===== config.mk =====
export PLATFORM = ihp-sg13g2
export DESIGN_NAME = pix_stream_tx
export DESIGN_NICKNAME = d
export VERILOG_FILES = /design/src/rtl/pix_stream_tx.sv
export SDC_FILE = /design/constraint.sdc
export NUM_CORES = 1
export LEC_CHECK = 0
export BUFFER_PORTS_ARGS = -buffer_cell sg13g2_buf_2
export CAP_MARGIN = 10
export CORE_AREA = 20 20 159 162
export CTS_BUF_LIST = sg13g2_buf_16
export DETAILED_ROUTE_END_ITERATION = 6
export DIE_AREA = 0 0 179 182
export GPL_ROUTABILITY_DRIVEN = 0
export PLACE_DENSITY = 0.62
export REMOVE_ABC_BUFFERS = 1
export SLEW_MARGIN = 20
export SYNTH_ARGS = -nofsm -noshare
export SYNTH_HDL_FRONTEND = slang
export SYNTH_SLANG_ARGS = --single-unit

===== constraint.sdc =====
create_clock -name c -period 1.7 [get_ports c]
set_input_delay 0.085 -clock c [delete_from_list [all_inputs] [get_ports c]]
set_output_delay 0.085 -clock c [all_outputs]
set_load 0.02 [all_outputs]

===== src/rtl/pix_stream_tx.sv =====
// Camera-style pixel stream generator (p, lv, fv) fed from a valid/ready byte source.
// Optional PIX_STREAM_TX_TEST_PATTERN_EN adds pattern_sel for a (col + row) test pattern.
module pix_stream_tx #(
    parameter int unsigned COLS   = 640,
    parameter int unsigned ROWS   = 480,
    parameter int unsigned HBLANK = 16,
    parameter int unsigned VPRE   = 4,
    parameter int unsigned VPOST  = 4,
    parameter int unsigned VBLANK = 32
) (
    input  logic        c,
    input  logic        rst,
    input  logic        en,
    input  logic        in_valid,
    input  logic [7:0]  in_data,
`ifdef PIX_STREAM_TX_TEST_PATTERN_EN
    input  logic        pattern_sel,
`endif
    output logic        in_ready,
    output logic [7:0]  p,
    output logic        lv,
    output logic        fv,
    output logic [9:0]  row,
    output logic [10:0] col,
    output logic        frame_done,
    output logic [15:0] frame_cnt,
    output logic        underflow
);

    localparam logic [15:0] VpreLast   = 16'(VPRE - 1);
    localparam logic [15:0] HblankLast = 16'(HBLANK - 1);
    localparam logic [15:0] VpostLast  = 16'(VPOST - 1);
    localparam logic [15:0] VblankLast = 16'(VBLANK - 1);
    localparam logic [10:0] ColLast    = 11'(COLS - 1);
    localparam logic [9:0]  RowLast    = 10'(ROWS - 1);

    typedef enum logic [2:0] {StIdle, StVpre, StLine, StHbl, StVpost, StVbl} state_e;

    state_e      state_q;
    logic [15:0] cnt_q;
    logic [7:0]  pix_next;

`ifdef PIX_STREAM_TX_TEST_PATTERN_EN
    logic        pat_q;
    logic [10:0] next_col;
    logic [9:0]  next_row;
`endif

    // in_ready looks one cycle ahead: high exactly when the next cycle is an active pixel.
    always_comb begin
        in_ready = 1'b0;
        unique case (state_q)
            StVpre:  in_ready = (cnt_q == VpreLast);
            StHbl:   in_ready = (cnt_q == HblankLast);
            StLine:  in_ready = (col != ColLast);
            default: in_ready = 1'b0;
        endcase
`ifdef PIX_STREAM_TX_TEST_PATTERN_EN
        if (pat_q) in_ready = 1'b0;
`endif
    end

    always_comb begin
        pix_next = in_valid ? in_data : 8'h00;
`ifdef PIX_STREAM_TX_TEST_PATTERN_EN
        next_col = (state_q == StLine) ? col + 11'd1 : 11'd0;
        next_row = (state_q == StHbl) ? row + 10'd1 : row;
        if (pat_q) pix_next = next_col[7:0] + next_row[7:0];
`endif
    end

    always_ff @(posedge c) begin
        if (rst) begin
            state_q    <= StIdle;
            cnt_q      <= '0;
            p          <= '0;
            lv         <= 1'b0;
            fv         <= 1'b0;
            row        <= '0;
            col        <= '0;
            frame_done <= 1'b0;
            frame_cnt  <= '0;
            underflow  <= 1'b0;
`ifdef PIX_STREAM_TX_TEST_PATTERN_EN
            pat_q      <= 1'b0;
`endif
        end else begin
            frame_done <= 1'b0;
            if (in_ready && !in_valid) underflow <= 1'b1;
            unique case (state_q)
                StIdle: begin
                    if (en) begin
                        state_q <= StVpre;
                        fv      <= 1'b1;
                        row     <= '0;
                        cnt_q   <= '0;
`ifdef PIX_STREAM_TX_TEST_PATTERN_EN
                        pat_q   <= pattern_sel;
`endif
                    end
                end
                StVpre: begin
                    if (cnt_q == VpreLast) begin
                        state_q <= StLine;
                        lv      <= 1'b1;
                        col     <= '0;
                        p       <= pix_next;
                    end else begin
                        cnt_q <= cnt_q + 16'd1;
                    end
                end
                StLine: begin
                    if (col == ColLast) begin
                        lv      <= 1'b0;
                        col     <= '0;
                        p       <= '0;
                        cnt_q   <= '0;
                        state_q <= (row == RowLast) ? StVpost : StHbl;
                    end else begin
                        col <= col + 11'd1;
                        p   <= pix_next;
                    end
                end
                StHbl: begin
                    if (cnt_q == HblankLast) begin
                        state_q <= StLine;
                        lv      <= 1'b1;
                        row     <= row + 10'd1;
                        p       <= pix_next;
                    end else begin
                        cnt_q <= cnt_q + 16'd1;
                    end
                end
                StVpost: begin
                    if (cnt_q == VpostLast) begin
                        state_q    <= StVbl;
                        fv         <= 1'b0;
                        frame_done <= 1'b1;
                        frame_cnt  <= frame_cnt + 16'd1;
                        cnt_q      <= '0;
                    end else begin
                        cnt_q <= cnt_q + 16'd1;
                    end
                end
                StVbl: begin
                    if (cnt_q == VblankLast) begin
                        cnt_q <= '0;
                        if (en) begin
                            state_q <= StVpre;
                            fv      <= 1'b1;
                            row     <= '0;
`ifdef PIX_STREAM_TX_TEST_PATTERN_EN
                            pat_q   <= pattern_sel;
`endif
                        end else begin
                            state_q <= StIdle;
                        end
                    end else begin
                        cnt_q <= cnt_q + 16'd1;
                    end
                end
                default: state_q <= StIdle;
            endcase
        end
    end

endmodule


Yosys cells after proc, flatten, opt, wreduce, memory -nomap -nowiden:

Cells that the tools add are included.

* add/sub/neg operators: 4
* equality and inequality tests: 19
* multiplexer cells: 38
* bitwise logic cells: 1
* reduce and logical (&&, ||, !) cells: 17

Operators with widths (count)
* 16-bit 2-to-1 mux: 6
* 16-bit one-hot mux with 6 select lines: 1
* 16-bit by 1-bit adder with 16-bit output, second input constant: 2
* 8-bit 2-to-1 mux: 4
* 10-bit 2-to-1 mux: 3
* 10-bit one-hot mux with 3 select lines: 1
* 8-bit one-hot mux with 3 select lines: 1
* 11-bit 2-to-1 mux: 2
* 11-bit one-hot mux with 2 select lines: 1
* 3-bit 2-to-1 mux: 7
* 3-bit one-hot mux with 6 select lines: 1
* 16-bit by 2-bit == test with 1-bit output, second input constant: 1
* 16-bit by 4-bit == test with 1-bit output, second input constant: 1
* 16-bit by 5-bit == test with 1-bit output, second input constant: 1
* 2-bit inequality test, second input constant: 8
* 11-bit by 1-bit adder with 11-bit output, second input constant: 1
* 11-bit by 10-bit == test with 1-bit output, second input constant: 1
* 11-bit by 10-bit inequality test with 1-bit output, second input constant: 1
* 10-bit by 1-bit adder with 10-bit output, second input constant: 1
* 10-bit by 9-bit == test with 1-bit output, second input constant: 1
* 1-bit one-hot mux with 3 select lines: 3
* 3-bit AND reduction: 3
* 3-bit nonzero test: 3
* 1-bit 2-to-1 mux: 8
* other kinds (14): 17

* bits in registers: 68
* input port bits: 12
* output and inout port bits: 50
* word-level logic and storage cells: 89

Longest topological paths before layout:

Gate-level depths: netlist (run 1).

* word-level depth: 4
* depth in mapped cells: 9

Worst setup path after synthesis (run 1):

No wires, ideal clock.

* path type: flip-flop to flip-flop
* start point: register col[3]
* end point: register cnt_q[15]
* arrival time: 1.312 ns
* required time: 1.578 ns
* setup slack: 0.266 ns
* cell stages (with the launch flop): 9
* buffers on the path: 2
* period minus slack after synthesis: 1.434 ns
* cell sequence: dfrbpq_1 > and4_1 > buf_2 > and4_1 > o21ai_1 > buf_4 > nor4_1 > a21o_1 > a21oi_1

* word-level cells in the longest chain between the ends: 3

Ends and longest elaborated chain
* from (decl): RTL line 24 `output logic [10:0] col,`
* from (signal assigned): RTL line 120 `col <= col + 11'd1;`
* 11-bit by 10-bit == test with 1-bit output: RTL line 113 `if (col == ColLast) begin`
* 2-bit inequality test (no line)
* 5-bit AND reduction (no line)
* to (signal assigned): RTL line 109 `cnt_q <= cnt_q + 16'd1;`
* to (signal assigned): RTL line 131 `cnt_q <= cnt_q + 16'd1;`
* to (signal assigned): RTL line 142 `cnt_q <= cnt_q + 16'd1;`
* to (decl): RTL line 40 `logic [15:0] cnt_q;`

No other way between the ends.
A chain may end at the register's enable or synchronous reset.

Worst setup path after layout (run 1):

* start point: register cnt_q[14]
* end point: register row[7]

* word-level cells in the longest chain between the ends: 3
* elaborated cells on any way between the ends: 5
* those cells by class: eq/ne (4); reduce/logical (1)

Ends and longest elaborated chain
* 16-bit by 5-bit == test with 1-bit output / 16-bit by 4-bit == test with 1-bit output (equally long branches): RTL line 146, 125
* 2-bit inequality test (no line)
* 3-bit AND reduction (no line) *
* to (signal assigned): RTL line 128 `row <= row + 10'd1;`
* to (decl): RTL line 23 `output logic [9:0] row,`

Every way passes the cells marked *; elsewhere a longest branch is shown, timed or not.

==> results of run 1 <==
[synthesized netlist by cell type]
master	count
nor4_1	6
and4_2	2
inv_1	22
nand3b_1	12
nand2_2	1
nand2_1	34
and4_1	5
o21ai_1	26
or2_1	2
buf_1	16
or3_1	3
a21o_1	6
buf_4	8
nor2_1	54
a21oi_1	30
xor2_1	11
nand3_1	20
a221oi_1	2
tiehi	1
and3_1	5
nor4_2	3
and2_1	15
a21oi_2	2
buf_2	4
buf_8	2
a22oi_1	3
nor2b_1	7
nor3_1	24
nand2b_1	3
xnor2_1	24
nor2b_2	2
nor2_2	2
mux2_1	2
nand4_1	12
dfrbpq_1	68
[metrics by stage]
| stage | hold slack, ns | instance area (µm²) | total power [mW] | instances | setup slack (ns) |
|---|---|---|---|---|---|
| global placement | 0.257 | 7900 | 2.91 | 567 | 0.127 |
| floorplan | 0.138 | 7130 | 2.69 | 476 | 0.132 |
| global route | 0.0107 | 8770 | 5.13 | 600 | -0.0112 |
| detailed placement | 0.258 | 7900 | 2.92 | 567 | 0.0495 |
| finish | 0.0358 | 8770 | 4.96 | 600 | 0.124 |
| CTS | 0.0171 | 8740 | 4.98 | 596 | 0.0376 |
[layout make-up]
class	count	area [µm²]
multi-input cells	318	3180
flip-flops and latches	68	3330
tie cells	68	494
fillers	1146	10100
repair buffers	95	811
clock inverters	12	65.3
clock buffers	17	771
inverters	22	120
[state kept, by name (all words and copies together) (netlist names)]
| register | cells |
|---|---|
| lv | 1 |
| frame_cnt | 16 |
| frame_done | 1 |
| underflow | 1 |
| row | 10 |
| state_q | 3 |
| p | 8 |
| cnt_q | 16 |
| fv | 1 |
| col | 11 |
[power breakdown]
group          switching, mW  total [mW]  internal, mW
clock                  0.592        2.05          1.46
combinational          0.374       0.585         0.211
sequential            0.0514        2.32          2.27
[routing by layer]
metal,track usage (%),wire [µm],vias up
Metal5,0,7,-
Metal4,0,79,3
Metal3,9.37,6140,21
Metal2,13.7,7250,1459
Metal1,-,-,1798
[final timing paths]
path                                from                  end  slack [ns]
setup / recovery  cnt_q[14]$_SDFFE_PP0P_  row[7]$_SDFFE_PP0P_        0.12
hold / removal                in_data[6]    p[6]$_SDFFE_PP0P_        0.04
hold reg to reg        p[6]$_SDFFE_PP0P_    p[6]$_SDFFE_PP0P_        0.29
setup reg to reg  cnt_q[14]$_SDFFE_PP0P_  row[7]$_SDFFE_PP0P_        0.12
[timing repair]
action / CTS / global route
setup buffers: 0 / 4
resized for setup: 0 / 2
setup endpoints to repair: 0 / 9
[tightest hold or removal path: stages]
cell,delay (ns)
buf_2,0.06
nand2_1,0.03
o21ai_1,0.04
[logic make-up after synthesis]
group | after synthesis | share of synthesized area [%]
compound gates | 69 | 9.70
xor+xnor | 35 | 7.31
buf+inv | 52 | 6.26
flops | 68 | 47.9
mux | 2 | 0.522
other cells | 1 | 0.104
simple gates | 212 | 28.2
==> flow_summary.ini, run 1 <==
[outcome]
status = finished with violations
violations = max-fanout violations

[worst_setup_path]
path_cells = nor4_2 > nand4_1 > o21ai_1 > nand4_1 > buf_1 > or3_1 > a21oi_2
crit_family = simple AND/OR/NAND/NOR gates
critPathRequiredTime_ns = 1.79
crit_fanout = 5
slowest_stage = nor4_2
crit_path_end_kind = flop
criticalPathCategory = reg2reg
crit_path_max_incr_delay_ns = 0.27
worstRegToRegCells = 7
worst_path_most_repeated_cell = nand4_1
cp-start-kind = flop
crit_cells = 7
cp.arrival_ns = 1.66
path_buf_inv = 1

[synthesis]
synth_seq_area_share_pct = 47.9
synthCells = 439
synth_top_area_share_pct = 47.9
synth-seq-cells = 68
ys_types = 35
avgSynthCellArea_um2 = 15.8
synthTopCellsByArea = dfrbpq_1 (48%), nor2_1 (5.6%), xnor2_1 (5.0%)
synth_area_leader_cell = dfrbpq_1
synth_warnings = 1
syn_area_mm2 = 0.00695

[clocking]
clock-root-buffer = buf_16
cts_sinks = 68
cts_hold_buf = 0
cts_tree = done
clk_pin_slew_ns = 0.02
clk_path_buf_depth = 2
worstSkewPairLatency_ns = 0.22
htreeDepth = 4
cts_buffers = 17

[global_routing]
groute.usage.overall_pct = 5.68
antenna_found_initial = 0
first_global_vias = 3336
grt_pass1_wl_um = 21100
grt_max_degree = 17
grt-ovfl-total = 0

[pwr]
p_leak_nw = 671
vdd_ir_drop_max_v = 0.00776
p_per_area_mw_per_mm2 = 565

[floorplanning]
core_area_mm2 = 0.0189
die_w_um = 179
die_h_um = 182
pin_count = 62
die-area_mm2 = 0.0326
rows = 36
initial_core_util_pct = 36.8
nWellTaps = 0

[sta]
tightest_slew_ns = 0.388
timing.final.crit_share_pct = 92.7
finalMaxSlewViolations = 0
setup_tns_ns = 0
slew_headroom_pct = 84.5
drv_fanout = 1
hold_violations = 0
max_freq_mhz = 635
clock_skew_ns = 0.0140
fin_crit_ns = 1.58
setup_viol = 0

[route]
avgViaCountPerCell = 5.47
drt_iter0_drc = 136
dr.pass1.iters = 4
remaining_drc_errors = 0
vias = 3281
wire_per_inst_um = 22.5
ant_nets = 0
drt_wl_total_um = 13500

[cells_and_area]
syn_to_final_growth_pct = 26.1
diodes = 0
layout_common_cells = dfrbpq_1 (68), tiehi (68), buf_2 (67), nor2_1 (54)
drive_above_1_share_pct = 16.0
utilization_pct = 46.5
nNetsFinal = 602

[run]
cap_violations = 0

[worst_hold_path]
hold_path_class = in2reg
hold_depth = 3

[place]
dpl.hpwl_um = 10500
io_buffers = 61
No activity file was read; power rests on OpenSTA's default activity.
==> run 2: changes to the inputs <==
- CORE_AREA: 20 20 159 162 -> 20 20 153 156
- DIE_AREA: 0 0 179 182 -> 0 0 173 176
- PLACE_DENSITY: 0.62 -> 0.67
- SLEW_MARGIN: 20 -> 25
==> run 2 against run 1 <==
The flow still finishes with violations (max-fanout violations); worst setup slack improved by 0.038 ns; sequential share of layout area about the same; die area decreased by 6.5%; combinational power increased by 2%; flip-flop and latch count unchanged; cell area about the same; wire length decreased by 5.1%; power about the same; via count increased by 1.3%; maximum frequency increased by 2.4%; critical endpoint is now row[9]$_SDFFE_PP0P_; highest routed layer unchanged.
==> flow_summary.ini, run 2 (synthesis gave the netlist of run 1 again) <==
[sta]
max_freq_mhz = 650
setup_viol = 0
tightest_slew_ns = 0.371
fin_crit_ns = 1.54
clock_skew_ns = 0.00577
rsz0062_at_grt = false
setup_tns_ns = 0
slew_headroom_pct = 85.2
finalMaxSlewViolations = 0
drv_fanout = 1
hold_violations = 0
timing.final.crit_share_pct = 90.5

[outcome]
violations = max-fanout violations
status = finished with violations

[clocking]
worstSkewPairLatency_ns = 0.22
cts_hold_buf = 0
clock-root-buffer = buf_16
htreeDepth = 4
cts_buffers = 17
clk_pin_slew_ns = 0.02
cts_resized = 0
clk_path_buf_depth = 2
cts_tree = done
cts_sinks = 68

[place]
dpl.hpwl_um = 9890
io_buffers = 61
dpl.cell_count = 570

[worst_setup_path]
r2r-end = row[9]$_SDFFE_PP0P_
cp.arrival_ns = 1.63
reg2reg_from = cnt_q[11]$_SDFFE_PP0P_
critPathRequiredTime_ns = 1.79
crit_path_end_kind = flop
cp-start-kind = flop
crit_fanout = 7
criticalPathCategory = reg2reg
worstRegToRegCells = 7
reg2reg_slack_ns = 0.16

[floorplanning]
die_h_um = 176
die_w_um = 173
rows = 35
die-area_mm2 = 0.0304
initial_core_util_pct = 39.7
core_area_mm2 = 0.0175
nWellTaps = 0
pin_count = 62

[global_routing]
grt_pass1_wl_um = 20500
grt-ovfl-total = 0
groute.usage.overall_pct = 5.84
first_global_vias = 3326
grt_max_degree = 17
antenna_found_initial = 0

[cells_and_area]
largest_registers = cnt_q x16, frame_cnt x16, col x11
syn_to_final_growth_pct = 26.2
layoutNonFillerInstCount = 601
diodes = 0
layout_common_cells = dfrbpq_1 (68), tiehi (68), buf_2 (64), nor2_1 (54)
nNetsFinal = 603
drive_above_1_share_pct = 15.5
utilization_pct = 50.1

[route]
ant_nets = 0
avgViaCountPerCell = 5.53
remaining_drc_errors = 0
wire_per_inst_um = 21.3
drt_wl_total_um = 12800
drt_iter0_drc = 146
dr.pass1.iters = 4
vias = 3324

[worst_hold_path]
min_to = frame_cnt[0]$_SDFFE_PP0P_
worstHoldStart = rst
hold_depth = 2
hold_path_class = in2reg

[pwr]
p_per_area_mw_per_mm2 = 565
vdd_ir_drop_max_v = 0.0117
p_leak_nw = 586
totalPowerFinal_mw = 4.96

[run]
cap_violations = 0
## run 2: routing by layer
metal / up-vias / global-route usage [%] / wire, µm
Metal5: - / 0 / 2
Metal4: 2 / 0.0752 / 277
Metal3: 72 / 9.58 / 5860
Metal2: 1461 / 14.3 / 6650
Metal1: 1789 / - / -
## run 2: final cells by class
class	instances	area [µm²]
fillers	1055	8750
tie cells	68	494
clock inverters	12	65.3
multi-input cells	318	3180
inverters	22	120
repair buffers	96	813
flip-flops and latches	68	3330
clock buffers	17	771
## run 2: stage by stage
step,cell area (µm²),worst slack [ns],hold WS [ns]
finish,8770,0.162,0.0373
global route,8770,0.0287,0.0277
CTS,8760,0.127,0.0204
detailed placement,7920,0.139,0.259
global placement,7920,0.190,0.256
floorplan,7130,0.132,0.138
## run 2: what timing repair did
item | in CTS | in global routing
hold endpoints to repair | 0 | 0
setup endpoints to repair | 0 | 1
setup buffers | 0 | 2
## run 2: worst max-delay path by stage
stage | slack, ns | from | cells past startpoint | endpoint
floorplan | 0.13 | cnt_q[11]$_SDFFE_PP0P_ | 6 | row[7]$_SDFFE_PP0P_
global placement | 0.19 | cnt_q[7]$_SDFFE_PP0P_ | 8 | p[7]$_SDFFE_PP0P_
detailed placement | 0.14 | cnt_q[5]$_SDFFE_PP0P_ | 7 | row[9]$_SDFFE_PP0P_
CTS | 0.13 | cnt_q[5]$_SDFFE_PP0P_ | 7 | row[9]$_SDFFE_PP0P_
global route | 0.03 | cnt_q[7]$_SDFFE_PP0P_ | 7 | row[9]$_SDFFE_PP0P_
finish | 0.16 | cnt_q[11]$_SDFFE_PP0P_ | 7 | row[9]$_SDFFE_PP0P_
## run 2: power by group
part	total, mW	switching [mW]	internal, mW
Sequential	2.31	0.0414	2.27
Clock	2.05	0.593	1.46
Combinational	0.595	0.381	0.213
## run 2: critical path: stages, from the launching register on
cell      delay [ns]
dfrbpq_1        0.20
nor4_2          0.25
nand4_1         0.24
o21ai_1         0.19
buf_1           0.18
nand4_1         0.15
xnor2_1         0.09
nor2b_1         0.10
